==> src/rtl/stream_extremum_tracker_pkg.sv <==
// Shared state encodings and default widths for the stream extremum tracker.
package stream_extremum_tracker_pkg;

    localparam int unsigned DATA_W_DEF = 16;
    localparam int unsigned CNT_W_DEF  = 16;

    typedef enum logic [1:0] {
        ST_IDLE  = 2'd0,
        ST_ACCUM = 2'd1,
        ST_HOLD  = 2'd2
    } state_t;

endpackage : stream_extremum_tracker_pkg

==> src/rtl/stream_extremum_tracker_cmp_select.sv <==
// Combinational two-input max/min selector; ties keep the running value i_a.
module cmp_select #(
    parameter int unsigned DATA_W   = 16,
    parameter bit          SIGNED   = 1'b0,
    parameter bit          PICK_MAX = 1'b1
) (
    input  logic [DATA_W-1:0] i_a,
    input  logic [DATA_W-1:0] i_b,
    output logic [DATA_W-1:0] o_y_c
);

    logic w_b_gt_a;
    logic w_b_lt_a;

    // Magnitude or two's-complement ordering of the candidate against the running value
    always_comb begin
        if (SIGNED) begin
            w_b_gt_a = $signed(i_b) > $signed(i_a);
            w_b_lt_a = $signed(i_b) < $signed(i_a);
        end else begin
            w_b_gt_a = i_b > i_a;
            w_b_lt_a = i_b < i_a;
        end
    end

    // Replace the running value only on a strict improvement
    always_comb begin
        o_y_c = i_a;
        if (PICK_MAX) begin
            if (w_b_gt_a) o_y_c = i_b;
        end else begin
            if (w_b_lt_a) o_y_c = i_b;
        end
    end

endmodule : cmp_select

==> src/rtl/stream_extremum_tracker.sv <==
// Per-frame max/min/beat-count tracker on a valid/ready stream with a held result port.
module stream_extremum_tracker
    import stream_extremum_tracker_pkg::*;
#(
    parameter int unsigned DATA_W = DATA_W_DEF,
    parameter int unsigned CNT_W  = CNT_W_DEF,
    parameter bit          SIGNED = 1'b0
) (
    input  logic              clk,
    input  logic              rst,
    input  logic              in_valid,
    output logic              in_ready,
    input  logic [DATA_W-1:0] in_data,
    input  logic              in_last,
    output logic              out_valid,
    input  logic              out_ready,
    output logic [DATA_W-1:0] out_max,
    output logic [DATA_W-1:0] out_min,
    output logic [CNT_W-1:0]  out_count
);

    state_t            r_state;
    logic [DATA_W-1:0] r_acc_max;
    logic [DATA_W-1:0] r_acc_min;
    logic [CNT_W-1:0]  r_acc_cnt;
    logic [DATA_W-1:0] r_out_max;
    logic [DATA_W-1:0] r_out_min;
    logic [CNT_W-1:0]  r_out_cnt;
    logic              r_out_valid;
    logic              r_in_ready;

    logic              w_beat;
    logic [DATA_W-1:0] w_new_max;
    logic [DATA_W-1:0] w_new_min;
    logic [CNT_W-1:0]  w_new_cnt;

    assign w_beat = in_valid & r_in_ready;

    // Count stops at all-ones; extrema keep updating past saturation
    assign w_new_cnt = (r_acc_cnt == {CNT_W{1'b1}}) ? r_acc_cnt : r_acc_cnt + CNT_W'(1);

    cmp_select #(
        .DATA_W   (DATA_W),
        .SIGNED   (SIGNED),
        .PICK_MAX (1'b1)
    ) u_sel_max (
        .i_a   (r_acc_max),
        .i_b   (in_data),
        .o_y_c (w_new_max)
    );

    cmp_select #(
        .DATA_W   (DATA_W),
        .SIGNED   (SIGNED),
        .PICK_MAX (1'b0)
    ) u_sel_min (
        .i_a   (r_acc_min),
        .i_b   (in_data),
        .o_y_c (w_new_min)
    );

    // Frame FSM: accumulate beats, publish on last, hold result until the consumer takes it
    always_ff @(posedge clk or posedge rst) begin
        if (rst) begin
            r_state     <= ST_IDLE;
            r_acc_max   <= '0;
            r_acc_min   <= '0;
            r_acc_cnt   <= '0;
            r_out_max   <= '0;
            r_out_min   <= '0;
            r_out_cnt   <= '0;
            r_out_valid <= 1'b0;
            r_in_ready  <= 1'b1;
        end else begin
            case (r_state)
                ST_IDLE: begin
                    if (w_beat) begin
                        r_acc_max <= in_data;
                        r_acc_min <= in_data;
                        r_acc_cnt <= CNT_W'(1);
                        if (in_last) begin
                            r_out_max   <= in_data;
                            r_out_min   <= in_data;
                            r_out_cnt   <= CNT_W'(1);
                            r_out_valid <= 1'b1;
                            r_in_ready  <= 1'b0;
                            r_state     <= ST_HOLD;
                        end else begin
                            r_state <= ST_ACCUM;
                        end
                    end
                end
                ST_ACCUM: begin
                    if (w_beat) begin
                        r_acc_max <= w_new_max;
                        r_acc_min <= w_new_min;
                        r_acc_cnt <= w_new_cnt;
                        if (in_last) begin
                            r_out_max   <= w_new_max;
                            r_out_min   <= w_new_min;
                            r_out_cnt   <= w_new_cnt;
                            r_out_valid <= 1'b1;
                            r_in_ready  <= 1'b0;
                            r_state     <= ST_HOLD;
                        end
                    end
                end
                ST_HOLD: begin
                    if (out_ready) begin
                        r_out_valid <= 1'b0;
                        r_in_ready  <= 1'b1;
                        r_state     <= ST_IDLE;
                    end
                end
                default: begin
                    r_out_valid <= 1'b0;
                    r_in_ready  <= 1'b1;
                    r_state     <= ST_IDLE;
                end
            endcase
        end
    end

    assign in_ready  = r_in_ready;
    assign out_valid = r_out_valid;
    assign out_max   = r_out_max;
    assign out_min   = r_out_min;
    assign out_count = r_out_cnt;

endmodule : stream_extremum_tracker

==> config.mk <==
export PLATFORM = asap7
export DESIGN_NAME = stream_extremum_tracker
export DESIGN_NICKNAME = d
export VERILOG_FILES = /design/src/rtl/stream_extremum_tracker_pkg.sv /design/src/rtl/stream_extremum_tracker_cmp_select.sv /design/src/rtl/stream_extremum_tracker.sv
export SDC_FILE = /design/constraint.sdc
export NUM_CORES = 1
export LEC_CHECK = 0
export BUFFER_PORTS_ARGS = -buffer_cell BUFx3_ASAP7_75t_R
export CAP_MARGIN = 20
export CORE_MARGIN = 2
export CORE_UTILIZATION = 50
export CORNER = TC
export DETAILED_ROUTE_END_ITERATION = 8
export GPL_ROUTABILITY_DRIVEN = 0
export GPL_TIMING_DRIVEN = 0
export PLACE_DENSITY_LB_ADDON = 0.12
export SYNTH_ARGS = -nofsm -noshare
export SYNTH_HDL_FRONTEND = slang
export SYNTH_SLANG_ARGS = --single-unit
==> constraint.sdc <==
# times in ps, capacitances in fF
create_clock -name clk -period 530 [get_ports clk]
set_clock_uncertainty 10 [all_clocks]
set_input_delay 106 -clock clk [delete_from_list [all_inputs] [get_ports clk]]
set_output_delay 106 -clock clk [all_outputs]
set_load 5 [all_outputs]
## Word level (Yosys, flattened, before mapping)

Index checks and enable logic that the tools add are counted.

- Flip-flop bits (word level): 100
- Input port bits: 21
- Output and inout bits: 50
- Word-level logic and storage cells: 68

- Add/subtract/negate cells: 1
- Order comparisons: 2
- Equality and inequality tests: 10
- Multiplexer cells: 38
- Bitwise operators: 1
- Reduce and logical (&&, ||, !) cells: 7

Operators with widths:

| kind | number |
|---|---|
| two-way mux 16 bit | 18 |
| one-hot mux 16 bit (2 select lines) | 6 |
| adder 16 x 1 -> 16 bit (second input constant) | 1 |
| equality test 16 bit (second input constant) | 1 |
| > comparator 16 bit | 1 |
| < comparator 16 bit | 1 |
| two-way mux 2 bit | 5 |
| != test 2 bit (second input constant) | 5 |
| two-way mux 1 bit | 6 |
| one-hot mux 2 bit (3 select lines) | 1 |
| AND reduction 3 bit | 2 |
| AND reduction 5 bit | 1 |
| != test 2 x 1 -> 1 bit (second input constant) | 2 |
| one-hot mux 1 bit (2 select lines) | 2 |
| AND reduction 4 bit | 1 |
| equality test 2 x 1 -> 1 bit (second input constant) | 1 |
| equality test 2 bit (second input constant) | 1 |
| zero test 2 bit | 1 |
| nonzero test 2 bit | 1 |
| OR reduction 2 bit | 1 |
| AND 1 bit | 1 |

## Depth between registers and ports, before layout

Gate-level depths: netlist (run 1).

- Word-level depth: 5
- Depth in mapped cells: 9
- Depth with buffers taken out: 7

## Hierarchy

A second synthesis (run 1) with hierarchy kept.

- Cells, all modules: 742
- Area total of the unflattened synthesis: 97.642 µm²

Modules (own cells, without submodules):

| module | instances | cells each | area an instance (µm²) | sequential area each (µm²) |
|---|---|---|---|---|
| stream_extremum_tracker | 1 | 516 | 73.760 | 37.908 |
| cmp_select at u_sel_min | 1 | 129 | 13.589 | 0.000 |
| cmp_select at u_sel_max | 1 | 97 | 10.293 | 0.000 |

## Worst setup path before layout (run 1)

No wires, ideal clock.

- Path type: input to register
- Start point: input in_data[4]
- End point: register r_acc_max[1]
- Library setup time: 18.9 ps
- Arrival: 359.6 ps
- Data required time: 501.1 ps
- Slack: 141.6 ps
- Stages: 9
- Path through: BUFx3 XNOR2x2 OR5x1 AO21x1 AO211x2 AO31x2 BUFx6f NAND2x1 OA21x2

- Longest elaborated chain between the ends: 4

Ends and longest elaborated chain:

| item | line | source |
|---|---|---|
| from (decl) | stream_extremum_tracker.sv:13 | `input logic [DATA_W-1:0] in_data,` |
| > comparator 16 bit | stream_extremum_tracker_cmp_select.sv:21 | `w_b_gt_a = i_b > i_a;` |
| two-way mux 16 bit | stream_extremum_tracker_cmp_select.sv:30 | `if (w_b_gt_a) o_y_c = i_b;` |
| two-way mux 16 bit | stream_extremum_tracker.sv:94 | `if (w_beat) begin` |
| one-hot mux 16 bit (2 select lines) | stream_extremum_tracker.sv:75 | `case (r_state)` |
| to (signal assigned) | stream_extremum_tracker.sv:78 | `r_acc_max <= in_data;` |
| to (signal assigned) | stream_extremum_tracker.sv:95 | `r_acc_max <= w_new_max;` |
| to (decl) | stream_extremum_tracker.sv:23 | `logic [DATA_W-1:0] r_acc_max;` |

Every way passes these cells. The select of a mux whose other input is x is not followed.
A chain may end at the register's enable or synchronous reset.

## Worst setup path in the final report (run 1)

- Start point: register r_acc_cnt[9]
- End point: register r_out_cnt[11] (netlist: out_count[11])

- Longest elaborated chain between the ends: 5
- Elaborated cells between the ends (all ways): 6
- Those cells by class: add/sub (1); eq/ne (1); mux (4)

Ends and longest elaborated chain:

| item | line | source |
|---|---|---|
| from (decl) | stream_extremum_tracker.sv:25 | `logic [CNT_W-1:0] r_acc_cnt;` |
| from (signal assigned) | stream_extremum_tracker.sv:97 | `r_acc_cnt <= w_new_cnt;` |
| adder 16 x 1 -> 16 bit or equality test 16 bit (tied branches) | stream_extremum_tracker.sv:40 | `assign w_new_cnt = (r_acc_cnt == {CNT_W{1'b1}}) ? r_acc_cnt : r_acc_cnt + CNT_W'(1);` |
| two-way mux 16 bit * | stream_extremum_tracker.sv:40 |  |
| two-way mux 16 bit * | stream_extremum_tracker.sv:98 | `if (in_last) begin` |
| two-way mux 16 bit * | stream_extremum_tracker.sv:94 |  |
| one-hot mux 16 bit (2 select lines) * | stream_extremum_tracker.sv:75 |  |
| to (signal assigned) | stream_extremum_tracker.sv:101 | `r_out_cnt <= w_new_cnt;` |
| to (decl) | stream_extremum_tracker.sv:28 | `logic [CNT_W-1:0] r_out_cnt;` |

Mark *: on every way between the ends. The rest lies on a longest branch, timed or not. The select of a mux whose other input is x is not followed.

==> metrics.csv, run 1 <==
stage,metric,value,unit
run_status,status,"finished, final reports clean",
route,M4 routed WL,145,um
logic_synthesis,asr flop ratio synth,100,%
global_route,pin count of the biggest net entering global routing,41,
die,Initial Utilization,51.4,%
final_layout,fraction of layout cells with a size suffix above 1,37.3,%
sta,TNS Setup,0,ps
global_route,vias in the first global route,5822,
clocking,Clock Sinks,100,
route,Routed Antenna Nets,0,
sta,Final Cycle Share,70.3,%
route,detail-routed via count per cell,7.09,
die,Die Y,17.2,um
logic_synthesis,"FF+latch count, synth",100,
die,DIE AREA,298,um2
die,Core ar.,171,um2
logic_synthesis,Synth cell types,40,
route,WL M3,1020,um
logic_synthesis,Mapped Area,87.8,um2
final_layout,Layout area overhead,16.8,%
sta,Peak Freq,2680,MHz
power,Static Leakage,73.9,nW
route,drt pass-1 iters,4,
setup_path,CP arrival,412,ps
clocking,"CTS clk-pin slew, worst paths",27,ps
logic_synthesis,ys flop type,DFFASRHQNx1,
clocking,maximum level of the CTS H-tree,3,
route,wire length on M2,682,um
logic_synthesis,post-synthesis sequential area ratio,43.2,%
sta,"Slew Viols, Final",0,
power,PwrDens,11600,nW/um2
sta,RSZ-0062 raised after global routing,no,
power,VDD IR-drop max,2890,uV
clocking,root buf cell,BUFx4,
die,IO Pins,71,
setup_path,Setup crit end kind,flip-flop,
setup_path,maximum fanout along the worst path,6,
final_layout,ant diodes,0,
setup_path,crit start category,flip-flop,
die,row count,48,
place,"Cell Area, Placed",101,um2
clocking,Bufs on Longest Clock Path,2,
setup_path,crit path kind,flip-flop to flip-flop,
global_route,first-pass GRT wire length,3020,um
sta,final hold violations,0,
sta,Final min period,373,ps
final_layout,fin nets,787,
clocking,CTS tree,done,
hold_path,HP Class,primary input to async pin,
die,Die X,17.2,um
route,DRC viols,0,
logic_synthesis,syn_area_per_cell,0.147,um2
route,drt wl/cell,2.20,um
global_route,Overflow after GRT,0,
clocking,setup bufs post-CTS,0,
sta,final setup vio count,0,
logic_synthesis,Yosys warning total,1,
sta,Slew @ Worst Pin,98.0,ps
place,Detailed Place HPWL,1450,um
final_layout,fillers,920,
global_route,GRT Total Usage,7.76,%
route,detailed-route wire length,1900,um
place,port bufs,56,
final_layout,"Design Area, Final",103,um2
clocking,Clock Latency Late Sink,66,ps
route,detailed router's first-iteration violation count,114,
route,via count,6137,
clocking,cts hold-fix bufs,0,
run,max cap viols,0,
sta,normalized max-slew margin,69.4,%
setup_path,Worst Path Required,569,ps
clocking,PostCTS Resize Cnt,0,
logic_synthesis,Syn Inst Count,598,
clocking,total CTS buffers,9,
==> layout make-up <==
cell class                 instances  area, um2  area share [%]
tie                              100       4.37            4.27
timing repair buffer              58       5.77            5.63
tap                               96       2.80            2.73
multi-input combinational        377       42.3            41.2
clock buffer                      15       1.82            1.78
sequential                       100       37.9            37.0
inverter                          78       3.44            3.36
buffer                            42       4.14            4.04
==> kinds of logic after synthesis <==
family	after synthesis	share of synthesized area [%]
AO/OA/AOI/OAI	207	28.1
flip-flops	100	43.2
other	1	0.0498
AND/OR/NAND/NOR	143	15.2
buffers and inverters	120	8.60
XOR/XNOR	22	4.07
adder cells (fa/ha/maj)	5	0.748
==> metrics by stage <==
stage          instances  total power, mW  util [%]  worst slack [ps]  hold WS (ps)
2_1_floorplan        697            0.926         -              32.7          45.1
3_3_place_gp         849             1.05      58.4             -92.6          47.0
3_5_place_dp         851             1.06      59.0               120          47.7
4_1_cts              866             1.19      60.0               161          37.5
5_1_grt              866             1.23      60.0               150          36.6
6_report             866             1.19      60.0               157          39.7
==> where the power goes <==
group | internal [mW] | switching [mW] | leakage [nW]
registers | 0.339 | 0.0830 | 17.5
logic | 0.304 | 0.324 | 54.1
clock network | 0.0627 | 0.0716 | 2.30
total | 0.707 | 0.479 | 73.9
==> metal layers <==
metal | up-vias | track usage, % | part of all wire, %
M1 | 2265 | - | -
M5 | 0 | 1.72 | 2.8
M7 | - | 0 | 0
M2 | 3498 | 16.0 | 36
M3 | 315 | 17.4 | 54
M4 | 59 | 2.28 | 7.6
M6 | 0 | 0 | 0
==> worst max-delay path, cell delays in order (launching register included) <==
cell	delay (ps)
DFFASRHQNx1	84
OR4x1	53
OR5x1	66
NAND2x1	30
OR2x2	33
OR3x1	30
XOR2x2	28
AO22x2	21
==> final timing paths <==
| kind | from | end | slack, ps | cells past startpoint |
|---|---|---|---|---|
| min reg2reg | out_count[1] | out_count[1] | 46 | 1 |
| max | r_acc_cnt[9] | out_count[11] | 157 | 7 |
| max reg2reg | r_acc_cnt[9] | out_count[11] | 157 | 7 |
| min in group clk | out_count[1] | out_count[1] | 46 | 1 |
| min | rst | out_count[10] | 40 | 2 |
| max in group asynchronous | rst | in_ready | 363 | 3 |
==> registers in the layout, summed over array words and instances, names as in the netlist <==
name / count
out_max: 16
r_state: 2
r_acc_max: 16
r_acc_min: 16
out_count: 16
r_acc_cnt: 16
in_ready: 1
out_valid: 1
out_min: 16
==> synthesized netlist by cell type, drive strengths merged, types with 2 or more instances <==
cell / count / area, um2
AO221: 4 / 0.583
MAJ: 5 / 0.656
AOI22: 18 / 2.62
DFFASRHQN: 100 / 37.9
INV: 78 / 3.41
OR2: 6 / 0.525
XOR2: 15 / 2.45
NOR2: 15 / 1.37
AO32: 5 / 0.583
OR4: 4 / 0.408
AO21: 45 / 3.94
OR3: 22 / 1.92
AO22: 9 / 1.21
AND2: 31 / 2.71
AND4: 6 / 0.612
XNOR2: 7 / 1.12
OR5: 5 / 0.583
AOI211: 2 / 0.350
AOI21: 4 / 0.467
NAND3: 2 / 0.452
OA21: 73 / 7.45
OA31: 16 / 3.50
BUF: 42 / 4.14
OA22: 4 / 0.583
OAI21: 14 / 1.63
AND3: 6 / 0.525
OA211: 10 / 1.17
NAND2: 45 / 3.94
==> cell usage in the layout (no fill, tap or decap), drive strengths merged, types with 18 or more instances in the layout <==
cell       instances
AND2              31
AO21              45
AOI22             18
BUF              115
DFFASRHQN        100
INV               78
NAND2             45
OA21              73
OR3               22
TIEHI            100
Note: power is estimated with default switching activity, not from simulation.
==> inputs of run 2 (changes only) <==
==> constraint.sdc (replaced) <==
# times in ps, capacitances in fF
create_clock -name clk -period 390 [get_ports clk]
set_clock_uncertainty 10 [all_clocks]
set_input_delay 78 -clock clk [delete_from_list [all_inputs] [get_ports clk]]
set_output_delay 78 -clock clk [all_outputs]
set_load 5 [all_outputs]
==> metrics.csv, run 2 (synthesis results as in run 1) <==
stage,metric,value,unit,change
clocking,Clock Latency Late Sink,69,ps,was 66 ps
die,Core ar.,171,um2,unchanged
clocking,Bufs on Longest Clock Path,2,,unchanged
final_layout,register area,37.9,um2,unchanged
clocking,root buf cell,BUFx4,,unchanged
die,Initial Utilization,51.4,%,unchanged
run,max cap viols,0,,unchanged
sta,Peak Freq,2700,MHz,was 2680 MHz
place,"Cell Area, Placed",101,um2,about the same
global_route,first-pass GRT wire length,3010,um,was 3020 um
setup_path,crit path kind,flip-flop to flip-flop,,unchanged
route,drt pass-1 iters,4,,unchanged
sta,final setup vio count,0,,unchanged
route,DRC viols,0,,unchanged
run_status,status,"finished, final reports clean",,unchanged
final_layout,fin nets,787,,unchanged
hold_path,HP Class,primary input to async pin,,unchanged
sta,Final min period,370,ps,was 373 ps
global_route,Overflow after GRT,0,,unchanged
setup_path,maximum fanout along the worst path,6,,unchanged
final_layout,"Design Area, Final",102,um2,was 103 um2
setup_path,CP arrival,410,ps,was 412 ps
clocking,setup bufs post-CTS,0,,unchanged
place,port bufs,56,,unchanged
route,drt wl/cell,2.20,um,about the same
final_layout,ant diodes,0,,unchanged
sta,TNS Setup,0,ps,unchanged
sta,Final Cycle Share,94.9,%,was 70.3%
power,Static Leakage,73.5,nW,was 73.9 nW
die,Die X,17.2,um,unchanged
die,row count,48,,unchanged
clocking,"CTS clk-pin slew, worst paths",30,ps,was 27 ps
final_layout,area taken by multi-input logic gates,42.3,um2,unchanged
power,PwrDens,15700,nW/um2,was 11600 nW/um2
clocking,CTS tree,done,,unchanged
clocking,maximum level of the CTS H-tree,3,,unchanged
clocking,total CTS buffers,9,,unchanged
route,via count,6135,,was 6137
setup_path,crit start category,flip-flop,,unchanged
setup_path,R2R depth,7,,unchanged
setup_path,crit path from,r_acc_cnt[9],,unchanged
place,Detailed Place HPWL,1430,um,was 1450 um
clocking,PostCTS Resize Cnt,0,,unchanged
setup_path,Setup crit end kind,flip-flop,,unchanged
route,Routed Antenna Nets,0,,unchanged
setup_path,Worst Path Required,430,ps,was 569 ps
sta,final hold violations,0,,unchanged
die,DIE AREA,298,um2,unchanged
power,VDD IR-drop max,4080,uV,was 2890 uV
setup_path,flop-to-flop setup slack,20,ps,was 157 ps
final_layout,Layout area overhead,16.6,%,was 16.8%
die,Die Y,17.2,um,unchanged
final_layout,"commonest cells after routing, fill and taps aside","100 x DFFASRHQNx1, 100 x TIEHIx1, 77 x INVx1",,unchanged
die,IO Pins,71,,unchanged
sta,"Slew Viols, Final",0,,unchanged
sta,RSZ-0062 raised after global routing,no,,unchanged
setup_path,worst r2r src,r_acc_cnt[9],,unchanged
final_layout,fillers,929,,was 920
clocking,Clock Sinks,100,,unchanged
global_route,pin count of the biggest net entering global routing,43,,was 41
setup_path,Critical R2R Capture,out_count[11],,unchanged
setup_path,worst setup path endpoint,out_count[11],,unchanged
route,detail-routed via count per cell,7.08,,was 7.09
sta,normalized max-slew margin,67.5,%,was 69.4%
global_route,vias in the first global route,5669,,was 5822
route,detailed-route wire length,1900,um,about the same
global_route,GRT Total Usage,7.73,%,was 7.76%
final_layout,fraction of layout cells with a size suffix above 1,37.4,%,was 37.3%
sta,Slew @ Worst Pin,104,ps,was 98.0 ps
clocking,cts hold-fix bufs,0,,unchanged
route,detailed router's first-iteration violation count,129,,was 114
run 2: cell count changes in the layout (fill, tap and decap cells not counted), sizes merged:
cell  before  now
BUF      115  111
INV       78   83
run 2: cell type report:
cell class              count  share of cell area [%]
repair buffers             58                    5.53
tie cells                 100                    4.28
plain buffers              42                    4.05
multi-input cells         377                    41.3
clock inverters             5                   0.385
inverters                  78                    3.36
well taps                  96                    2.74
clock buffers              11                    1.30
flip-flops and latches    100                    37.1
run 2: worst min-delay path by stage:
stage	startpoint	end	slack, ps	cells after the start
6_report	rst	out_max[14]	9	2
5_1_grt	rst	out_max[14]	7	2
4_1_cts	rst	out_max[14]	10	2
3_5_place_dp	out_max[6]	out_max[6]	47	1
3_3_place_gp	out_max[9]	out_max[9]	47	1
2_1_floorplan	out_count[1]	out_count[1]	45	1
run 2: layer usage:
| metal | routed length (um) | vias up | track usage, % |
|---|---|---|---|
| M2 | 706 | 3461 | 16.8 |
| M1 | - | 2267 | - |
| M7 | 0 | - | 0 |
| M5 | 66 | 0 | 1.92 |
| M3 | 982 | 333 | 16.1 |
| M6 | 0 | 0 | 0 |
| M4 | 148 | 74 | 2.57 |
run 2: worst max-delay path, cell delays in order, from the launching register on:
cell	delay, ps
DFFASRHQNx1	85
OR4x1	52
OR5x1	65
NAND2x1	28
OR2x2	32
OR3x1	29
XOR2x2	29
AO22x2	21
run 2: power by group:
part / total [mW] / internal (mW) / switching (mW) / leakage (nW)
combinational: 0.855 / 0.413 / 0.442 / 53.9
clock: 0.174 / 0.0689 / 0.105 / 2.12
sequential: 0.575 / 0.461 / 0.114 / 17.5
total: 1.60 / 0.943 / 0.660 / 73.5
run 2: through the flow:
stage | setup slack [ps] | std cells | utilization [%] | hold WS, ps | power (mW)
CTS | 20.1 | 867 | 59.9 | 9.65 | 1.61
global route | 11.1 | 867 | 59.9 | 6.87 | 1.66
global placement | 10.1 | 849 | 58.5 | 46.9 | 1.43
finish | 19.9 | 867 | 59.9 | 8.56 | 1.60
detailed placement | 8.97 | 851 | 58.9 | 47.3 | 1.44
floorplan | 29.6 | 697 | - | 45.1 | 1.26
==> inputs of run 3 (changes only) <==
--- a/config.mk
+++ b/config.mk
@@ -7,6 +7,7 @@
 export LEC_CHECK = 0
 export BUFFER_PORTS_ARGS = -buffer_cell BUFx3_ASAP7_75t_R
 export CAP_MARGIN = 20
+export CORE_ASPECT_RATIO = 2
 export CORE_MARGIN = 2
 export CORE_UTILIZATION = 50
 export CORNER = TC
@@ -14,6 +15,8 @@
 export GPL_ROUTABILITY_DRIVEN = 0
 export GPL_TIMING_DRIVEN = 0
 export PLACE_DENSITY_LB_ADDON = 0.12
+export SKIP_CTS_REPAIR_TIMING = 1
+export SLEW_MARGIN = 20
 export SYNTH_ARGS = -nofsm -noshare
 export SYNTH_HDL_FRONTEND = slang
 export SYNTH_SLANG_ARGS = --single-unit
==> metrics.csv, run 3 (synthesis results as in run 1) <==
stage,metric,value,unit,change
run_status,status,"finished, final reports clean",,unchanged
clocking,"CTS clk-pin slew, worst paths",29,ps,was 30 ps
sta,TNS Setup,0,ps,unchanged
run,max cap viols,0,,unchanged
final_layout,fraction of layout cells with a size suffix above 1,37.4,%,about the same
power,Static Leakage,73.8,nW,was 73.5 nW
route,detailed-route wire length,2010,um,was 1900 um
global_route,first-pass GRT wire length,3100,um,was 3010 um
clocking,root buf cell,BUFx4,,unchanged
setup_path,CP arrival,421,ps,was 410 ps
final_layout,ant diodes,0,,unchanged
route,Routed Antenna Nets,0,,unchanged
clocking,total CTS buffers,9,,unchanged
clocking,Bufs on Longest Clock Path,2,,unchanged
setup_path,crit start category,flip-flop,,unchanged
die,row count,68,,was 48
final_layout,fin nets,788,,was 787
global_route,Overflow after GRT,0,,unchanged
setup_path,R2R depth,7,,unchanged
global_route,pin count of the biggest net entering global routing,48,,was 43
power,PwrDens,15500,nW/um2,was 15700 nW/um2
power,VDD IR-drop max,4440,uV,was 4080 uV
global_route,vias in the first global route,5807,,was 5669
clocking,Clock Sinks,100,,unchanged
clocking,CTS tree,done,,unchanged
sta,"Slew Viols, Final",0,,unchanged
clocking,Clock Latency Late Sink,69,ps,about the same
die,Core ar.,171,um2,about the same
sta,Peak Freq,2640,MHz,was 2700 MHz
route,detailed router's first-iteration violation count,164,,was 129
route,drt wl/cell,2.21,um,was 2.20 um
sta,Final min period,379,ps,was 370 ps
setup_path,Setup crit end kind,flip-flop,,unchanged
sta,normalized max-slew margin,69.2,%,was 67.5%
hold_path,HP Class,primary input to async pin,,unchanged
sta,final setup vio count,0,,unchanged
die,IO Pins,71,,unchanged
power,Final Total Pwr,1.61,mW,was 1.60 mW
place,port bufs,56,,unchanged
route,detail-routed via count per cell,6.79,,was 7.08
die,Initial Utilization,51.5,%,was 51.4%
route,via count,6167,,was 6135
route,DRC viols,0,,unchanged
setup_path,worst r2r src,r_acc_cnt[9],,unchanged
sta,Slew @ Worst Pin,98.5,ps,was 104 ps
final_layout,Layout area overhead,18.1,%,was 16.6%
final_layout,fillers,944,,was 929
place,Detailed Place HPWL,1570,um,was 1430 um
setup_path,Worst Path Required,431,ps,was 430 ps
die,Die Y,22.7,um,was 17.2 um
sta,Final Cycle Share,97.3,%,was 94.9%
die,DIE AREA,304,um2,was 298 um2
sta,final hold violations,0,,unchanged
clocking,maximum level of the CTS H-tree,3,,unchanged
setup_path,maximum fanout along the worst path,6,,unchanged
route,drt pass-1 iters,4,,unchanged
setup_path,crit path kind,flip-flop to flip-flop,,unchanged
die,Die X,13.4,um,was 17.2 um
global_route,GRT Total Usage,8.01,%,was 7.73%
final_layout,"commonest cells after routing, fill and taps aside","100 x DFFASRHQNx1, 100 x TIEHIx1, 77 x INVx1",,unchanged
setup_path,flop-to-flop setup slack,11,ps,was 20 ps
setup_path,Critical R2R Capture,out_count[11],,unchanged
sta,RSZ-0062 raised after global routing,no,,unchanged
## run 3: critical path, cell delays in order, from the launching register on
cell and delay, ps:
DFFASRHQNx1 85, OR4x1 54, OR5x1 67, NAND2x1 31
OR2x2 33, OR3x1 30, XOR2x2 29, AO22x2 21
## run 3: power breakdown
group | internal (mW) | leakage, nW | switching [mW]
Combinational | 0.414 | 54.2 | 0.444
Clock | 0.0688 | 2.12 | 0.104
Sequential | 0.461 | 17.5 | 0.115
Total | 0.944 | 73.8 | 0.663
## run 3: area by class of cell
type / count / area, um2 / share of cell area, %
Buffer: 42 / 4.14 / 3.99
Tap cell: 136 / 3.97 / 3.83
Clock inverter: 5 / 0.394 / 0.380
Clock buffer: 11 / 1.33 / 1.28
Inverter: 78 / 3.46 / 3.33
Tie cell: 100 / 4.37 / 4.22
Multi-Input combinational cell: 377 / 42.3 / 40.8
Timing Repair Buffer: 59 / 5.85 / 5.64
Sequential cell: 100 / 37.9 / 36.6
## run 3: per-stage QoR
| stage | setup slack, ps | hold WS, ps | util, % | instance area, um2 | std cells |
|---|---|---|---|---|---|
| 6_report | 10.6 | 16.3 | 60.8 | 104 | 908 |
| 5_1_grt | 4.45 | 13.1 | 60.8 | 104 | 908 |
| 4_1_cts | 12.9 | -2.08 | 60.8 | 104 | 907 |
| 3_5_place_dp | 10.0 | 47.4 | 59.7 | 102 | 891 |
| 3_3_place_gp | 9.73 | 47.0 | 59.2 | 101 | 889 |
| 2_1_floorplan | 29.6 | 45.1 | - | 92.1 | 697 |
## run 3: worst max path at each step
stage                 startpoint       endpoint  slack [ps]  depth (start not counted)
CTS                 r_acc_cnt[9]  out_count[11]          13                          7
global route        r_acc_cnt[9]  out_count[11]           4                          7
finish              r_acc_cnt[9]  out_count[11]          11                          7
global placement      in_data[4]   r_acc_max[5]          10                          9
detailed placement    in_data[4]     out_max[4]          10                          9
floorplan             in_data[4]   r_acc_max[1]          30                          9
## run 3: routing by layer
metal / global-route usage (%) / part of all wire (%) / routed length (um)
M3: 19.5 / 59 / 1180
M2: 14.8 / 32 / 647
M4: 1.60 / 5.9 / 119
M6: 0 / 0 / 0
M5: 2.35 / 3.0 / 60
M7: 0 / 0 / 0
